File: config.mk
export PLATFORM = ihp-sg13g2
export DESIGN_NAME = double_pulse_meas
export DESIGN_NICKNAME = d
export VERILOG_FILES = /design/src/rtl/double_pulse_meas.sv
export SDC_FILE = /design/constraint.sdc
export NUM_CORES = 1
export LEC_CHECK = 0
export BUFFER_PORTS_ARGS = -buffer_cell sg13g2_buf_2
export CORE_ASPECT_RATIO = 0.9
export CORE_MARGIN = 25
export CORE_UTILIZATION = 25
export DETAILED_ROUTE_END_ITERATION = 8
export GPL_TIMING_DRIVEN = 0
export PLACE_DENSITY = 0.47
export SYNTH_ARGS = -nofsm -noshare
export SYNTH_HDL_FRONTEND = slang
export SYNTH_SLANG_ARGS = --single-unit
File: constraint.sdc
create_clock -name sys_clk -period 1.15 [get_ports sys_clk]
set_clock_uncertainty 0.1 [all_clocks]
set_input_delay 0.2875 -clock sys_clk [delete_from_list [all_inputs] [get_ports sys_clk]]
set_output_delay 0.2875 -clock sys_clk [all_outputs]
set_load 0.1 [all_outputs]
File: src/rtl/double_pulse_meas.sv
// double_pulse_meas: measures first-pulse width, gap and second-pulse width of a double pulse in sys_clk cycles.
// Optional glitch filter between synchroniser and edge detect when DPM_GLITCH_FILTER_EN is defined.
module double_pulse_meas #(
  parameter int CNT_W       = 7,
  parameter int TIMEOUT_CYC = 1000,
  parameter int FILT_LEN    = 3
) (
  input  logic             sys_clk,
  input  logic             sys_rst_n,
  input  logic             pulse_in,
  output logic [CNT_W-1:0] meas_width1,
  output logic [CNT_W-1:0] meas_gap,
  output logic [CNT_W-1:0] meas_width2,
  output logic             meas_valid,
  output logic             meas_err,
  output logic [1:0]       err_code,
  output logic             busy
);
  localparam int TW = $clog2(TIMEOUT_CYC);
  localparam logic [CNT_W-1:0] CMAX = '1;
  localparam logic [TW-1:0] TLAST = TW'(TIMEOUT_CYC - 1);
  typedef enum logic [2:0] {IDLE, P1, GAP, P2, DONE, WAIT_LOW} state_t;
  if (FILT_LEN < 1 || TIMEOUT_CYC < 2) begin : g_param_chk
    $error("double_pulse_meas: FILT_LEN must be >= 1 and TIMEOUT_CYC >= 2");
  end
  state_t state_q, state_d;
  logic [1:0] sync_q;
  logic pulse_s, pulse_d_q, rise, fall, tmo, cap_sat, sat_q, sat_d;
  logic [CNT_W-1:0] cnt_q, cnt_d, w1_q, w1_d, gap_q, gap_d;
  logic [CNT_W-1:0] meas_width1_q, meas_width1_d, meas_gap_q, meas_gap_d, meas_width2_q, meas_width2_d;
  logic meas_valid_q, meas_valid_d, meas_err_q, meas_err_d;
  logic [1:0] err_code_q, err_code_d;
  logic [TW-1:0] ph_q, ph_d;
`ifdef DPM_GLITCH_FILTER_EN
  localparam int FW = $clog2(FILT_LEN + 1);
  logic filt_q, filt_d, filt_hit;
  logic [FW-1:0] fc_q, fc_d;
  always_comb begin
    filt_hit = (sync_q[1] != filt_q) && (fc_q == FW'(FILT_LEN - 1));
    filt_d = filt_hit ? sync_q[1] : filt_q;
    fc_d = (sync_q[1] == filt_q || filt_hit) ? '0 : fc_q + 1'b1;
  end
  always_ff @(posedge sys_clk or negedge sys_rst_n)
    if (!sys_rst_n) begin
      filt_q <= 1'b0;
      fc_q <= '0;
    end else begin
      filt_q <= filt_d;
      fc_q <= fc_d;
    end
  assign pulse_s = filt_q;
`else
  assign pulse_s = sync_q[1];
`endif
  always_comb begin
    rise = pulse_s & ~pulse_d_q;
    fall = ~pulse_s & pulse_d_q;
    tmo = ph_q == TLAST;
    cap_sat = sat_q | (cnt_q == CMAX);
    cnt_d = (rise | fall) ? CNT_W'(1) : (cnt_q == CMAX) ? cnt_q : cnt_q + 1'b1;
    state_d = state_q;
    sat_d = sat_q;
    w1_d = w1_q;
    gap_d = gap_q;
    meas_width1_d = meas_width1_q;
    meas_gap_d = meas_gap_q;
    meas_width2_d = meas_width2_q;
    meas_valid_d = 1'b0;
    meas_err_d = 1'b0;
    err_code_d = err_code_q;
    case (state_q)
      IDLE, DONE: begin
        state_d = rise ? P1 : IDLE;
        sat_d = rise ? 1'b0 : sat_q;
      end
      P1:
        if (fall) begin
          w1_d = cnt_q;
          sat_d = cap_sat;
          state_d = GAP;
        end else if (tmo) begin
          meas_err_d = 1'b1;
          err_code_d = 2'b01;
          state_d = WAIT_LOW;
        end
      GAP:
        if (rise) begin
          gap_d = cnt_q;
          sat_d = cap_sat;
          state_d = P2;
        end else if (tmo) begin
          meas_err_d = 1'b1;
          err_code_d = 2'b10;
          state_d = IDLE;
        end
      P2:
        if (fall) begin
          meas_width1_d = w1_q;
          meas_gap_d = gap_q;
          meas_width2_d = cnt_q;
          meas_valid_d = 1'b1;
          err_code_d = {2{cap_sat}};
          state_d = DONE;
        end else if (tmo) begin
          meas_err_d = 1'b1;
          err_code_d = 2'b01;
          state_d = WAIT_LOW;
        end
      WAIT_LOW: state_d = pulse_s ? WAIT_LOW : IDLE;
      default: state_d = IDLE;
    endcase
    ph_d = (state_d != state_q) ? '0 : ph_q + 1'b1;
  end
  always_ff @(posedge sys_clk or negedge sys_rst_n)
    if (!sys_rst_n) begin
      state_q <= IDLE;
      sync_q <= '0;
      pulse_d_q <= 1'b0;
      cnt_q <= '0;
      ph_q <= '0;
      sat_q <= 1'b0;
      w1_q <= '0;
      gap_q <= '0;
      meas_width1_q <= '0;
      meas_gap_q <= '0;
      meas_width2_q <= '0;
      meas_valid_q <= 1'b0;
      meas_err_q <= 1'b0;
      err_code_q <= '0;
    end else begin
      state_q <= state_d;
      sync_q <= {sync_q[0], pulse_in};
      pulse_d_q <= pulse_s;
      cnt_q <= cnt_d;
      ph_q <= ph_d;
      sat_q <= sat_d;
      w1_q <= w1_d;
      gap_q <= gap_d;
      meas_width1_q <= meas_width1_d;
      meas_gap_q <= meas_gap_d;
      meas_width2_q <= meas_width2_d;
      meas_valid_q <= meas_valid_d;
      meas_err_q <= meas_err_d;
      err_code_q <= err_code_d;
    end
  assign meas_width1 = meas_width1_q;
  assign meas_gap = meas_gap_q;
  assign meas_width2 = meas_width2_q;
  assign meas_valid = meas_valid_q;
  assign meas_err = meas_err_q;
  assign err_code = err_code_q;
  assign busy = state_q != IDLE;
endmodule
File: ihp-sg13g2_excerpts/config.mk
# From ihp-sg13g2/config.mk (excerpt)
# The design's config.mk overrides what is set with ?=.
export DONT_USE_CELLS += \
sg13g2_lgcp_1 \
sg13g2_sighold \
sg13g2_slgcp_1 \
sg13g2_dfrbp_2
export IO_PLACER_V ?= Metal2
export IO_PLACER_H ?= Metal3
export CORE_MARGIN ?= 17.5
export PLACE_DENSITY ?= 0.65
export MIN_ROUTING_LAYER    ?= Metal2
export MAX_ROUTING_LAYER    ?= Metal5
File: ihp-sg13g2_excerpts/tech.lef
# From ihp-sg13g2/lef/sg13g2_tech.lef (excerpt)
LAYER Metal2
  TYPE ROUTING ;
  DIRECTION VERTICAL ;
  PITCH 0.48 ;
  WIDTH 0.20 ;
END Metal2
LAYER Metal3
  TYPE ROUTING ;
  DIRECTION HORIZONTAL ;
  PITCH 0.42 ;
  WIDTH 0.20 ;
END Metal3
LAYER Metal4
  TYPE ROUTING ;
  DIRECTION VERTICAL ;
  PITCH 0.48 ;
  WIDTH 0.20 ;
END Metal4
LAYER Metal5
  TYPE ROUTING ;
  DIRECTION HORIZONTAL ;
  PITCH 0.42 ;
  WIDTH 0.20 ;
END Metal5
# From ihp-sg13g2/lef/sg13g2_stdcell.lef (excerpt)
SITE CoreSite
  CLASS CORE ;
  SIZE 0.48 BY 3.78 ;
END CoreSite
File: ihp-sg13g2_excerpts/setRC.tcl
# From ihp-sg13g2/setRC.tcl (excerpt)
# Resistance in kohm and capacitance in pF, per um of wire. Final timing uses extracted values instead.
set_layer_rc -layer Metal2 -resistance 2.53519E-03 -capacitance 1.69121E-04
set_layer_rc -layer Metal3 -resistance 1.54329E-03 -capacitance 1.82832E-04
set_layer_rc -layer Metal4 -resistance 6.31424E-04 -capacitance 1.66454E-04
set_layer_rc -layer Metal5 -resistance 6.84051E-04 -capacitance 8.57431E-05
set_wire_rc -signal -resistance 2.07259E-03 -capacitance 1.73072E-04
set_wire_rc -clock -resistance 2.48603E-03 -capacitance 1.44812E-04
File: ihp-sg13g2_excerpts/cells.lib
/* Parts of the Liberty data used for synthesis and timing (excerpt, values as in the source).
   Cells: for some kinds of gate, the type with the most total area after synthesis of the first
   run. It also covers part of the worst setup path after synthesis of the first run. Some of that
   path's arcs have their delay table, with only the index points near the path's slews and loads.
   Further tables are examples, with their first few index points only. Other cells, attributes and
   tables are omitted. */
/* ihp-sg13g2/lib/sg13g2_stdcell_typ_1p20V_25C.lib */
library (sg13g2_stdcell_typ_1p20V_25C) {
  delay_model : table_lookup;
  capacitive_load_unit (1,pf);
  leakage_power_unit : "1pW";
  time_unit : "1ns";
  voltage_unit : "1V";
  input_threshold_pct_fall : 50;
  input_threshold_pct_rise : 50;
  nom_temperature : 25;
  nom_voltage : 1.2;
  output_threshold_pct_fall : 50;
  output_threshold_pct_rise : 50;
  slew_lower_threshold_pct_fall : 20;
  slew_lower_threshold_pct_rise : 20;
  slew_upper_threshold_pct_fall : 80;
  slew_upper_threshold_pct_rise : 80;
  operating_conditions (sg13g2_stdcell_typ_1p20V_25C) {
    process : 1;
    temperature : 25;
    voltage : 1.2;
  }
  lu_table_template (TIMING_DELAY_7x7ds1) {
    variable_1 : input_net_transition;
    variable_2 : total_output_net_capacitance;
  }
  power_lut_template (passive_POWER_7x1ds1) {
    variable_1 : input_transition_time;
  }
  cell (sg13g2_buf_1) {
    area : 7.2576;
    pin (X) {
      direction : "output";
      function : "A";
      timing () {
        related_pin : "A";
        timing_sense : positive_unate;
        timing_type : combinational;
        cell_fall (TIMING_DELAY_7x7ds1) {
          index_1 ("0.0186, 0.0966");
          index_2 ("0.001, 0.0234, 0.039");
          values ( \
            "0.0526983, 0.107891, 0.142774", \
            "0.0854813, 0.142136, 0.177085" \
          );
        }
      }
    }
    pin (A) {
      direction : "input";
      capacitance : 0.00226339;
    }
  }
  cell (sg13g2_dfrbpq_1) {
    area : 48.9888;
    cell_leakage_power : 510.516;
    pin (Q) {
      direction : "output";
      function : "IQ";
      timing () {
        related_pin : "CLK";
        timing_sense : non_unate;
        timing_type : rising_edge;
        cell_fall (TIMING_DELAY_7x7ds1) {
          index_1 ("0.0186, 0.0966");
          index_2 ("0.001, 0.0234, 0.039");
          values ( \
            "0.154285, 0.209118, 0.243731", \
            "0.191894, 0.246853, 0.281603" \
          );
        }
      }
    }
    pin (CLK) {
      direction : "input";
      capacitance : 0.00276968;
      internal_power () {
        rise_power (passive_POWER_7x1ds1) {
          index_1 ("0.0186, 0.0966");
          values ( \
            "0.0110468, 0.0106605" \
          );
        }
      }
    }
    pin (D) {
      direction : "input";
      capacitance : 0.00141962;
    }
    pin (RESET_B) {
      direction : "input";
      capacitance : 0.00508666;
    }
    ff (IQ,IQN) {
      clear : "RESET_B'";
      clocked_on : "CLK";
      next_state : "D";
    }
  }
  cell (sg13g2_mux2_1) {
    area : 18.144;
    cell_leakage_power : 246.339;
    pin (X) {
      direction : "output";
      function : "(!S*A0)+(S*A1)";
    }
    pin (A0) {
      direction : "input";
      capacitance : 0.00278055;
    }
    pin (A1) {
      direction : "input";
      capacitance : 0.00288461;
    }
    pin (S) {
      direction : "input";
      capacitance : 0.00505031;
    }
  }
  cell (sg13g2_nand2b_1) {
    area : 9.072;
    pin (Y) {
      direction : "output";
      function : "!(!A_N*B)";
      timing () {
        related_pin : "A_N";
        timing_sense : positive_unate;
        timing_type : combinational;
        cell_fall (TIMING_DELAY_7x7ds1) {
          index_1 ("0.0186, 0.0966");
          index_2 ("0.039, 0.0648, 0.108");
          values ( \
            "0.222765, 0.32854, 0.505194", \
            "0.25572, 0.361616, 0.538731" \
          );
        }
      }
    }
    pin (A_N) {
      direction : "input";
      capacitance : 0.00224218;
    }
    pin (B) {
      direction : "input";
      capacitance : 0.00302537;
    }
  }
  cell (sg13g2_nor2_1) {
    area : 7.2576;
    cell_leakage_power : 82.9235;
    pin (Y) {
      direction : "output";
      function : "!(A+B)";
    }
    pin (A) {
      direction : "input";
      capacitance : 0.00304068;
    }
    pin (B) {
      direction : "input";
      capacitance : 0.00291906;
    }
  }
  cell (sg13g2_xnor2_1) {
    area : 14.5152;
    cell_leakage_power : 194.767;
    pin (Y) {
      direction : "output";
      function : "!(A^B)";
    }
    pin (A) {
      direction : "input";
      capacitance : 0.00562179;
    }
    pin (B) {
      direction : "input";
      capacitance : 0.00508831;
    }
  }
}
== Word-level counts from Yosys, hierarchy flattened ==
Cells that the tools add are included.

* Register bits: 63

* Muxes and demuxes: 27
* Equality and inequality tests: 15
* Bitwise gates (word level): 6
* Add/sub/neg operators: 2
* Reduce and logical (&&, ||, !) cells: 11

{| class="wikitable"
|+ Operator list
! kind !! count
|-
| 3-bit two-way mux || 6
|-
| 3-bit case mux with 5 select lines || 1
|-
| 7-bit two-way mux || 2
|-
| 2-bit != test, second input constant || 7
|-
| 10-bit by 1-bit adder with 10-bit output, second input constant || 1
|-
| 10-bit equality test, second input constant || 1
|-
| 10-bit two-way mux || 1
|-
| 2-bit two-way mux || 5
|-
| 1-bit two-way mux || 9
|-
| 3-bit nonzero test || 3
|-
| 4-bit AND reduction || 2
|-
| 7-bit by 1-bit adder with 7-bit output, second input constant || 1
|-
| 7-bit equality test, second input constant || 1
|-
| 3-bit by 2-bit equality test with 1-bit output, second input constant || 2
|-
| 3-bit equality test, second input constant || 2
|-
| 2-bit case mux with 3 select lines || 1
|-
| 2-bit AND reduction || 3
|-
| 2-bit OR reduction || 2
|-
| 3-bit by 1-bit equality test with 1-bit output, second input constant || 1
|-
| 3-bit zero test || 1
|-
| 3-bit != test || 1
|-
| 1-bit case mux with 3 select lines || 1
|-
| 1-bit AND || 2
|-
| 1-bit NOT || 2
|-
| other kinds (2) || 3
|}

== Longest topological paths before layout ==
Gate-level depths: netlist of the first run.

* Depth in word-level cells: 6
* Mapped depth: 7
* Depth with buffers taken out: 5

== Worst setup path after synthesis of the first run ==
Ideal clock, no wire load.

* Path kind: register to output
* Start point: reg state_q[1]
* End point: out busy
* Buffers on the path: 2
* Setup slack: -0.135 ns
* Cell stages (with the launch flop): 4
* Required time: 0.762 ns
* Data arrival time: 0.898 ns
* Cell sequence: dfrbpq_1 buf_1 buf_1 nand2b_1

* Cells in the longest elaborated chain, start to end: 1

{| class="wikitable"
|+ Ends and longest elaborated chain
! what !! RTL line !! text
|-
| start, declared || 26 || <nowiki>state_t state_q, state_d;</nowiki>
|-
| start signal, assigned || 131 || <nowiki>state_q <= state_d;</nowiki>
|-
| 3-bit nonzero test || 152 || <nowiki>assign busy = state_q != IDLE;</nowiki>
|-
| end, declared || 17 || <nowiki>output logic busy</nowiki>
|}

No other way between the ends.

== Worst setup path in the final report of the first run ==
* Start point: reg state_q[2]
* End point: out busy

Same word-level chain as after synthesis.

== Use of the excerpt's cells after synthesis of the first run ==
{| class="wikitable"
|+ Instances and area
! cell !! count !! area (um2)
|-
| dfrbpq_1 || 63 || 3086.3
|-
| mux2_1 || 34 || 616.9
|-
| nor2_1 || 25 || 181.4
|-
| xnor2_1 || 8 || 116.1
|-
| nand2b_1 || 8 || 72.6
|-
| buf_1 || 3 || 21.8
|-
| other types (24) || 78 || 772.9
|-
| total || 219 || 4868.0
|}

== Worst setup path after synthesis of the first run, arc by arc ==
Ideal clock, no wire load.

* Path kind: register to output
* Launch clock arrival: 0.0000 ns

{| class="wikitable"
|+ Arc by arc
! cell !! arc !! edge in and out !! input slew (ns) !! load capacitance (pF) !! cell delay (ns) !! output arrival (ns)
|-
| dfrbpq_1 || CLK -> Q || rise -> fall || 0.0000 || 0.0022 || 0.1483 || 0.1483
|-
| buf_1 || A -> X || fall -> fall || 0.0180 || 0.0212 || 0.1022 || 0.2506
|-
| buf_1 || A -> X || fall -> fall || 0.0734 || 0.0280 || 0.1422 || 0.3928
|-
| nand2b_1 || A_N -> Y || fall -> fall || 0.0939 || 0.1000 || 0.5048 || 0.8976
|}

* Data arrival time: 0.8976 ns
* Required time: 0.7625 ns
* Setup slack: -0.1351 ns

==> results of run 1 <==
## where the power goes
group          internal, mW  total (mW)  switching [mW]
clock                  2.22        3.05           0.834
sequential             3.53        3.68           0.153
combinational         0.615        1.64            1.03
total                  6.36        8.38            2.01
## layer usage
| layer | track usage [%] | vias to the layer above | wire length [um] |
|---|---|---|---|
| Metal4 | 0 | 0 | 61 |
| Metal3 | 6.00 | 11 | 4140 |
| Metal5 | 0 | - | 0 |
| Metal2 | 7.80 | 829 | 4570 |
| Metal1 | - | 1016 | - |
## sequential cells by signal, indices dropped and copies added, names as in the netlist
register,cells
state_q,3
cnt_q,7
sat_q,1
meas_valid,1
ph_q,10
pulse_d_q,1
gap_q,7
err_code,2
w1_q,7
meas_width1,7
meas_gap,7
sync_q,2
meas_err,1
meas_width2,7
## Yosys cell counts
cell / number
buf_1: 3
dfrbpq_1: 63
nand2b_1: 8
and4_1: 1
xnor2_1: 8
nand3_1: 6
nand3b_1: 1
a21oi_1: 8
o21ai_1: 8
inv_1: 7
and2_1: 2
nor3_2: 1
or2_1: 1
or3_1: 1
mux2_1: 34
buf_2: 5
and3_1: 1
xor2_1: 4
a22oi_1: 1
nor4_1: 1
nor3_1: 6
a221oi_1: 2
a21o_1: 3
nor2_1: 25
buf_8: 1
nor2b_1: 5
nor4_2: 1
nand2_1: 9
a21oi_2: 1
nand4_1: 2
## worst max-delay path by stage
stage / to / slack, ps / cells after the start
3_3_place_gp: meas_gap[4]$_DFFE_PN0P_ / -310 / 1
4_1_cts: busy / -140 / 4
6_report: busy / -60 / 4
3_5_place_dp: meas_gap[1]$_DFFE_PN0P_ / -460 / 8
5_1_grt: busy / -120 / 4
2_1_floorplan: err_code[0]$_DFFE_PN0P_ / -50 / 5
## kinds of logic (layout without fill, tap and decap cells)
| logic type | count (synthesis) | count (layout) | share of synthesized area (%) |
|---|---|---|---|
| and+or+nand+nor | 71 | 71 | 12.8 |
| DFF | 63 | 63 | 63.4 |
| muxes | 34 | 34 | 12.7 |
| AOI/OAI and AO/OA | 23 | 23 | 4.88 |
| buffers and inverters | 16 | 127 | 2.65 |
| xor gates and xnor gates | 12 | 12 | 3.58 |
## repair_timing
item,CTS,global route
endpoints found under the hold margin,1,0
resized for setup,36,25
setup buffers,16,23
hold buffers,1,0
pin swaps,11,10
setup endpoints to repair,53,51
## worst max-delay path, cell delays in order, from the launching register on
cell and delay [ps]:
dfrbpq_2 190, buf_8 90, nor2_2 70, nand2b_2 70, buf_8 120
## cell type report
class | instances | area, um2 | share of cell area, %
Sequential cell | 63 | 3110 | 46.1
Multi-Input combinational cell | 140 | 1690 | 25.1
Clock buffer | 31 | 851 | 12.6
Timing Repair Buffer | 83 | 900 | 13.4
Clock inverter | 1 | 5.44 | 0.0808
Inverter | 7 | 39.9 | 0.592
Buffer | 5 | 140 | 2.07
==> results by group, run 1 <==
Clock tree
  – Clock slew seen by the registers of the worst setup and hold paths: 30 ps
  – Clk Latency, worst-skew pair: 290 ps
  – Total CTS buffers: 17
  – CTS tree: built
  – CTS root buffer: buf_8
  – H-Tree Depth: 4
  – Sink Count: 63
  – Longest Clk Path Bufs: 2

Global route
  – Vias in the first global route: 1966
  – Total gr overflow: 0
  – GRT Overall Usage: 3.41%
  – Global-route wire length before repair: 13300 um
  – Initial antenna violation count: 0
  – Largest net degree at the start of global routing: 17

Critical path
  – Startpoint types: flop
  – Crit end category: primary output
  – Reg-to-Reg Start: pulse_d_q$_DFF_PN0_
  – Critical path required time: 760 ps
  – Worst EP arrival: 820 ps
  – Critical path launch point: state_q[2]$_DFF_PN0_
  – Worst Setup Path Type: flop to primary output
  – Register-to-Register Setup Slack: -30 ps
  – FF-to-FF path depth: 6
  – Worst-path fanout max: 8
  – R2R Path End: err_code[0]$_DFFE_PN0P_

Finish
  – Finished Layout Cells: 330
  – Most frequent cells in the layout: buf_1 (52), dfrbpq_1 (50), mux2_1 (34)
  – Antenna diodes: 0
  – Final core occ: 35.8%
  – Fillers: 1175
  – P&R area growth vs syn: 38.4%
  – Share of post-route cells with drive strength above 1: 28.2%
  – Most common cell after layout, fill and taps aside: buf_1
  – Design area: 6740 um2
  – Nets@finish: 320

Detailed routing
  – DRT iter0 DRCs: 74
  – # DRC: 0
  – Routed WL: 8770 um
  – DR WL/cell: 26.6 um
  – Residual antenna-violating net count after detailed routing: 0
  – First-pass DRT Iterations: 4
  – Via count: 1856
  – Vias/cell: 5.62

Timing
  – FMAX: 827 MHz
  – Max-fanout violation count: 1
  – Fin worst setup slack: -59.0 ps
  – RSZ-0062 raised after global routing: yes
  – Tmin final: 1210 ps
  – Final TNS setup: -91.5 ps
  – Worst Tran Pin Value: 244 ps
  – Final worst-path cycle share: 105%
  – Final setup violating endpoints: 2
  – Max-slew violation count: 0
  – Slew margin rel.: 90.3%
  – Hold WS: 92.0 ps
  – Hold Fails Final Rpt: 0

Min path
  – Hold path depth: 0
  – Hold path start: sync_q[0]$_DFF_PN0_
  – Hold crit path type: flop to flop
  – Hold endpoint: sync_q[1]$_DFF_PN0_

Floorplanning
  – Die Y: 182 um
  – # Taps: 0
  – Core area: 18800 um2
  – Row count: 34
  – IO Pins: 29
  – Die Area: 35900 um2
  – Initial core utilization: 25.9%
  – Die X-Extent: 197 um

Logic synthesis
  – Yosys top cell by area: dfrbpq_1
  – Synth Warn #: 1
  – Synth Register Bits: 63
  – Largest cells by area after synthesis: dfrbpq_1 (63%), mux2_1 (13%), nor2_1 (3.7%)
  – Mapped Cells: 219
  – Mapped Area: 4870 um2
  – Syn_nets: 222
  – Post-synthesis cell type count: 30
  – Seq/Total Area, Yosys: 63.4%
  – Syn Area/Cell: 22.2 um2
  – Synth top area share: 63.4%

Place
  – Routability Congestion: 0.490
  – Placed Instances: 264
  – DP Worst Slack: -458 ps
  – Dpl hpwl: 5900 um
  – Placed cell area: 5280 um2
  – Port bufs: 28

Pwr
  – Pwr/cell area: 1240 nW/um2
  – Tot Pwr: 8.38 mW
  – Lkg Pwr: 809 nW
  – Peak supply drop: 11000 uV

Job
  – Max Cap Violations: 0

Status
  – Status: finished, violations left
  – Failing checks: fanout limit, setup timing
Note: power is estimated with default switching activity, not from simulation.
==> run 2: changes to the inputs <==
Settings changed: ABC_AREA set to 1.
==> run 2 against run 1 <==
  * Via count up 15%
  * Critical path type unchanged
  * Synthesized area up 0.30%
  * Synthesized cell count up 21%
  * Critical path depth down 1
  * The flow still finishes with violations (fanout limit, setup timing)
  * Final area up 6.1%
  * Cell count up 20%
  * Combinational power up 58%
==> results by group, run 2 <==
Status
  – Status: finished, violations left
  – Failing checks: fanout limit, setup timing

Critical path
  – Worst EP arrival: 820 ps
  – Crit end category: primary output
  – Critical path required time: 760 ps
  – Startpoint types: flop
  – Worst Setup Path Type: flop to primary output
  – Worst-path fanout max: 5

Logic synthesis
  – Yosys top cell by area: dfrbpq_1
  – Seq/Total Area, Yosys: 63.2%
  – Main synth FF type: dfrbpq_1
  – Largest family of logic cells by synthesized area: simple AND/OR/NAND/NOR gates
  – Post-synthesis cell type count: 21
  – Post-synthesis simple-gate area fraction: 17.3%
  – Largest cells by area after synthesis: dfrbpq_1 (63%), nand2_1 (6.5%), mux2_1 (4.5%)
  – Post-synthesis mux area share: 4.46%
  – Most common cell in the netlist: dfrbpq_1
  – Mapped Area: 4880 um2
  – Most instantiated cells after synthesis: dfrbpq_1 (63), nand2_1 (44), inv_1 (28), nor2_1 (28), o21ai_1 (22)
  – Synth Warn #: 1
  – Complex-gate fraction of the synthesized area: 7.69%
  – Syn Area/Cell: 18.4 um2
  – Syn_nets: 269
  – Mapped Cells: 266
  – Xor/xnor cell area share of the yosys netlist: 2.68%
  – Synth Register Bits: 63
  – Synth top area share: 63.2%

Floorplanning
  – Row count: 34
  – Initial core utilization: 25.9%
  – Die X-Extent: 197 um
  – Die Area: 36000 um2
  – Core area: 18800 um2
  – IO Pins: 29
  – Die Y: 183 um
  – # Taps: 0

Detailed routing
  – # DRC: 0
  – DRT iter0 DRCs: 80
  – First-pass DRT Iterations: 4
  – Routed WL: 9770 um
  – Vias/cell: 5.40
  – Residual antenna-violating net count after detailed routing: 0
  – DR WL/cell: 24.7 um
  – Via count: 2133

Finish
  – Most common cell after layout, fill and taps aside: buf_1
  – P&R area growth vs syn: 46.4%
  – Share of post-route cells with drive strength above 1: 34.7%
  – Most frequent cells in the layout: buf_1 (61), dfrbpq_1 (52), buf_2 (32)
  – Antenna diodes: 0
  – Max reg flops: 10
  – Final core occ: 38.0%
  – Nets@finish: 387
  – Design area: 7150 um2
  – Largest Register: ph_q

Timing
  – Tmin final: 1210 ps
  – Hold Fails Final Rpt: 0
  – Max-slew violation count: 0
  – Slew margin rel.: 90.2%
  – Max-fanout violation count: 1
  – Worst Tran Pin Value: 245 ps
  – Final worst-path cycle share: 105%
  – Fin worst setup slack: -59.5 ps
  – RSZ-0062 raised after global routing: yes
  – Final setup violating endpoints: 17
  – FMAX: 827 MHz

Pwr
  – Sequential group share of total power: 40.8%
  – Psw: 2.66 mW
  – Net Sw Frac: 28.1%
  – Lkg Pwr: 785 nW
  – Int Power: 6.82 mW
  – Comb pwr share: 27.3%
  – Peak supply drop: 13300 uV
  – Clock share of power: 31.8%
  – Pwr/cell area: 1330 nW/um2

Place
  – Dpl hpwl: 6500 um
  – Placed cell area: 5270 um2
  – Routability Congestion: 0.473
  – Port bufs: 28

Clock tree
  – CTS tree: built
  – Clk Latency, worst-skew pair: 290 ps
  – H-Tree Depth: 4
  – CTS root buffer: buf_8
  – Sink Count: 63
  – Clock slew seen by the registers of the worst setup and hold paths: 30 ps
  – Longest Clk Path Bufs: 2
  – Total CTS buffers: 17

Min path
  – Hold crit path type: flop to flop

Global route
  – Largest net degree at the start of global routing: 17
  – Initial antenna violation count: 0
  – GRT Overall Usage: 3.86%
  – Global-route wire length before repair: 15500 um
  – Total gr overflow: 0
  – Vias in the first global route: 2325

Job
  – Max Cap Violations: 0
[run 2: changes by cell type after synthesis, sizes merged, moves of 3 or more]
cell	previous run	this run
nand3	6	9
a21oi	9	17
nand2b	8	2
o21ai	8	22
xor2	4	0
nor2	25	34
nand2	9	47
inv	7	32
a21o	3	0
buf	9	6
mux2	34	12
[run 2: cell families (layout without fill, tap and decap cells)]
| logic type | count (synthesis) | in the layout |
|---|---|---|
| buffers and inverters | 38 | 167 |
| xor gates and xnor gates | 9 | 9 |
| AOI/OAI and AO/OA | 41 | 41 |
| DFF | 63 | 63 |
| muxes | 12 | 12 |
| and+or+nand+nor | 103 | 103 |
[run 2: area by class of cell]
type	instances	area, um2
Fill cell	1176	11700
Sequential cell	63	3110
Multi-Input combinational cell	165	1690
Timing Repair Buffer	100	1120
Clock buffer	29	836
Inverter	32	210
Buffer	5	183
Clock inverter	1	5.44
[run 2: power by group through the flow]
stage | registers [mW] | logic [mW] | clock network, mW
finish | 3.87 | 2.59 | 3.02
global route | 3.92 | 2.78 | 3.17
CTS | 3.88 | 2.38 | 3.06
detailed placement | 3.90 | 1.94 | 0
global placement | 3.89 | 1.89 | 0
floorplan | 4.64 | 0.699 | 0
[run 2: worst paths after layout]
kind / slack (ps) / from / to / cells after the start
worst max-delay path: -60 / state_q[0]$_DFF_PN0_ / busy / 3
worst min-delay path: 90 / sync_q[0]$_DFF_PN0_ / sync_q[1]$_DFF_PN0_ / 0
worst max register to register: -60 / state_q[0]$_DFF_PN0_ / ph_q[1]$_DFF_PN0_ / 11
worst min register to register: 90 / sync_q[0]$_DFF_PN0_ / sync_q[1]$_DFF_PN0_ / 0
max in group asynchronous: 120 / sys_rst_n / gap_q[2]$_DFFE_PN0P_ / 5
min in group asynchronous: 240 / sys_rst_n / meas_width2[6]$_DFFE_PN0P_ / 2
[run 2: critical path, cell delays in order (launching register included)]
cell and delay [ps]:
dfrbpq_2 210, inv_4 50, nand3_1 130, buf_8 150
[run 2: layer usage]
layer   routed length (um)  vias to the layer above  track usage, %
Metal5                   0                        -               0
Metal4                  75                        0               0
Metal3                4100                       18            5.86
Metal1                   -                     1159               -
Metal2                5590                      956            10.1
[run 2: repair_timing]
action | in CTS | in global routing
pin swaps | 12 | 20
hold buffers | 1 | 0
gates cloned | 0 | 0
setup endpoints to repair | 56 | 61
setup buffers | 41 | 20
gates resized for setup | 59 | 51
hold endpoints to repair | 1 | 0
[run 2: through the flow]
step / TNS (ps) / setup WS, ps / instances / hold WS, ps / power (mW)
2_1_floorplan: -122 / -122 / 266 / 83.6 / 5.34
3_3_place_gp: -24600 / -318 / 294 / 87.6 / 5.79
3_5_place_dp: -15680 / -407 / 312 / 86.3 / 5.84
4_1_cts: -469 / -75.4 / 381 / 94.8 / 9.31
5_1_grt: -2930 / -171 / 395 / 102 / 9.87
6_report: -596 / -59.5 / 395 / 93.4 / 9.49
==> run 3: changes to the inputs <==
Settings changed: CORE_MARGIN 25 to not set, REMOVE_ABC_BUFFERS set to 1.
==> run 3 against run 2 <==
  * The flow still finishes with violations (fanout limit, setup timing)
  * Total power is 2.9% lower
  * Worst setup slack worse by 56 ps
  * Global-route usage is 0.33 points higher
  * Combinational power is 3% lower
  * Clock-buffer cell count is 12 lower
  * Fmax is 4.4% lower
  * Critical path type is now flop to flop
  * Critical endpoint is now ph_q[6]$_DFF_PN0_
  * Highest routed layer unchanged
==> results by group, run 3 (synthesis gave the netlist of run 2 again) <==
Critical path
  – Startpoint types: flop
  – FF-to-FF path depth: 13
  – Critical path required time: 1220 ps
  – Crit end category: flop
  – Worst Setup Path Type: flop to flop
  – Worst-path fanout max: 8
  – Reg-to-Reg Start: state_q[0]$_DFF_PN0_
  – Worst EP arrival: 1340 ps
  – Register-to-Register Setup Slack: -120 ps
  – R2R Path End: ph_q[6]$_DFF_PN0_

Floorplanning
  – Die Area: 30600 um2
  – # Taps: 0
  – Row count: 34
  – Die Y: 168 um
  – IO Pins: 29
  – Die X-Extent: 182 um
  – Initial core utilization: 25.9%
  – Core area: 18900 um2

Timing
  – Final worst-path cycle share: 110%
  – Max-slew violation count: 0
  – Final setup violating endpoints: 33
  – FMAX: 790 MHz
  – Fin worst setup slack: -115 ps
  – Worst Tran Pin Value: 241 ps
  – Hold Fails Final Rpt: 0
  – RSZ-0062 raised after global routing: yes
  – Max-fanout violation count: 1
  – Slew margin rel.: 90.4%
  – Tmin final: 1270 ps

Finish
  – Most frequent cells in the layout: dfrbpq_1 (52), buf_1 (52), buf_2 (35)
  – Nets@finish: 389
  – P&R area growth vs syn: 42.4%
  – Max reg flops: 10
  – Share of post-route cells with drive strength above 1: 34.8%
  – Final core occ: 36.8%
  – Largest Register: ph_q
  – Fillers: 1192
  – Antenna diodes: 0

Detailed routing
  – Via count: 2125
  – Routed wl Metal3: 4090 um
  – Metal2 wire length: 4820 um
  – Residual antenna-violating net count after detailed routing: 0
  – First-pass DRT Iterations: 4
  – DR WL/cell: 23.6 um
  – DRT iter0 DRCs: 123
  – # DRC: 0
  – Routed WL: 9080 um
  – Top routing layer in use: Metal4
  – Vias/cell: 5.52
  – Metal4 wire len: 171 um

Clock tree
  – CTS root buffer: buf_8
  – H-Tree Depth: 4
  – CTS tree: built
  – Total CTS buffers: 17
  – Clock slew seen by the registers of the worst setup and hold paths: 30 ps
  – Sink Count: 63
  – Clk Latency, worst-skew pair: 290 ps
  – Longest Clk Path Bufs: 2

Place
  – Routability Congestion: 0.452
  – DP Worst Slack: -425 ps
  – Dpl hpwl: 5900 um
  – Port bufs: 28

Min path
  – Hold endpoint: sync_q[1]$_DFF_PN0_
  – Hold crit path type: flop to flop
  – Hold path depth: 0
  – Hold path start: sync_q[0]$_DFF_PN0_

Pwr
  – Peak supply drop: 10400 uV
  – Lkg Pwr: 798 nW
  – Pwr/cell area: 1330 nW/um2

Global route
  – Total gr overflow: 0
  – Vias in the first global route: 2279
  – Global-route wire length before repair: 14100 um
  – GRT Overall Usage: 4.19%
  – Initial antenna violation count: 0
  – Largest net degree at the start of global routing: 17

Status
  – Failing checks: fanout limit, setup timing
  – Status: finished, violations left

Job
  – Max Cap Violations: 0
-- run 3: power breakdown --
group / internal, mW / switching [mW] / total [mW]
sequential: 3.67 / 0.173 / 3.85
combinational: 0.892 / 1.61 / 2.50
clock: 2.08 / 0.782 / 2.86
-- run 3: metal layers --
layer   GRT usage [%]  up-vias
Metal5              0        -
Metal4         0.0588        0
Metal3           7.10       37
Metal2           9.90      940
Metal1              -     1148
-- run 3: how the worst max path moves through the flow --
stage                          from                 endpoint  slack, ps  depth (start not counted)
4_1_cts        state_q[1]$_DFF_PN0_                     busy       -100                          3
5_1_grt        state_q[0]$_DFF_PN0_        ph_q[5]$_DFF_PN0_       -210                         13
2_1_floorplan  state_q[2]$_DFF_PN0_  err_code[1]$_DFFE_PN0P_       -590                         10
6_report       state_q[0]$_DFF_PN0_        ph_q[6]$_DFF_PN0_       -120                         13
3_5_place_dp    sync_q[1]$_DFF_PN0_        ph_q[1]$_DFF_PN0_       -420                         11
3_3_place_gp   state_q[1]$_DFF_PN0_        ph_q[1]$_DFF_PN0_      -1130                          7
-- run 3: area by class of cell --
type	count	area [um2]	share of cell area, %
Timing Repair Buffer	107	1190	17.2
Inverter	32	210	3.03
Clock inverter	1	5.44	0.0783
Multi-Input combinational cell	165	1690	24.2
Sequential cell	63	3110	44.7
Clock buffer	17	749	10.8
-- run 3: stage by stage --
stage | area [um2] | power, mW | hold slack, ps | cells | TNS (ps)
after floorplan | 4840 | 5.32 | 83.6 | 260 | -17240
after global placement | 5090 | 5.75 | 84.3 | 288 | -55490
after detailed placement | 5250 | 5.78 | 87.2 | 310 | -8490
after CTS | 6600 | 9.07 | 94.0 | 370 | -1170
after global routing | 6950 | 9.59 | 93.4 | 385 | -4500
final | 6950 | 9.21 | 93.0 | 385 | -2000
-- run 3: what timing repair did --
action | CTS | global route
setup buffers | 45 | 19
hold buffers | 1 | 0
hold endpoints to repair | 1 | 0
endpoints found under the setup margin | 46 | 50
resized for setup | 62 | 40
pin swaps | 20 | 15
-- run 3: critical path, stage by stage, from the launching register on --
cell and delay (ps):
dfrbpq_2 200, inv_4 40, buf_8 70, nor2_2 80
inv_2 60, nor3_2 110, buf_8 100, nor2b_2 30
nand2_2 40, nor2_2 30, nor2_2 60, nand2_2 70
buf_8 100, nor2_1 50
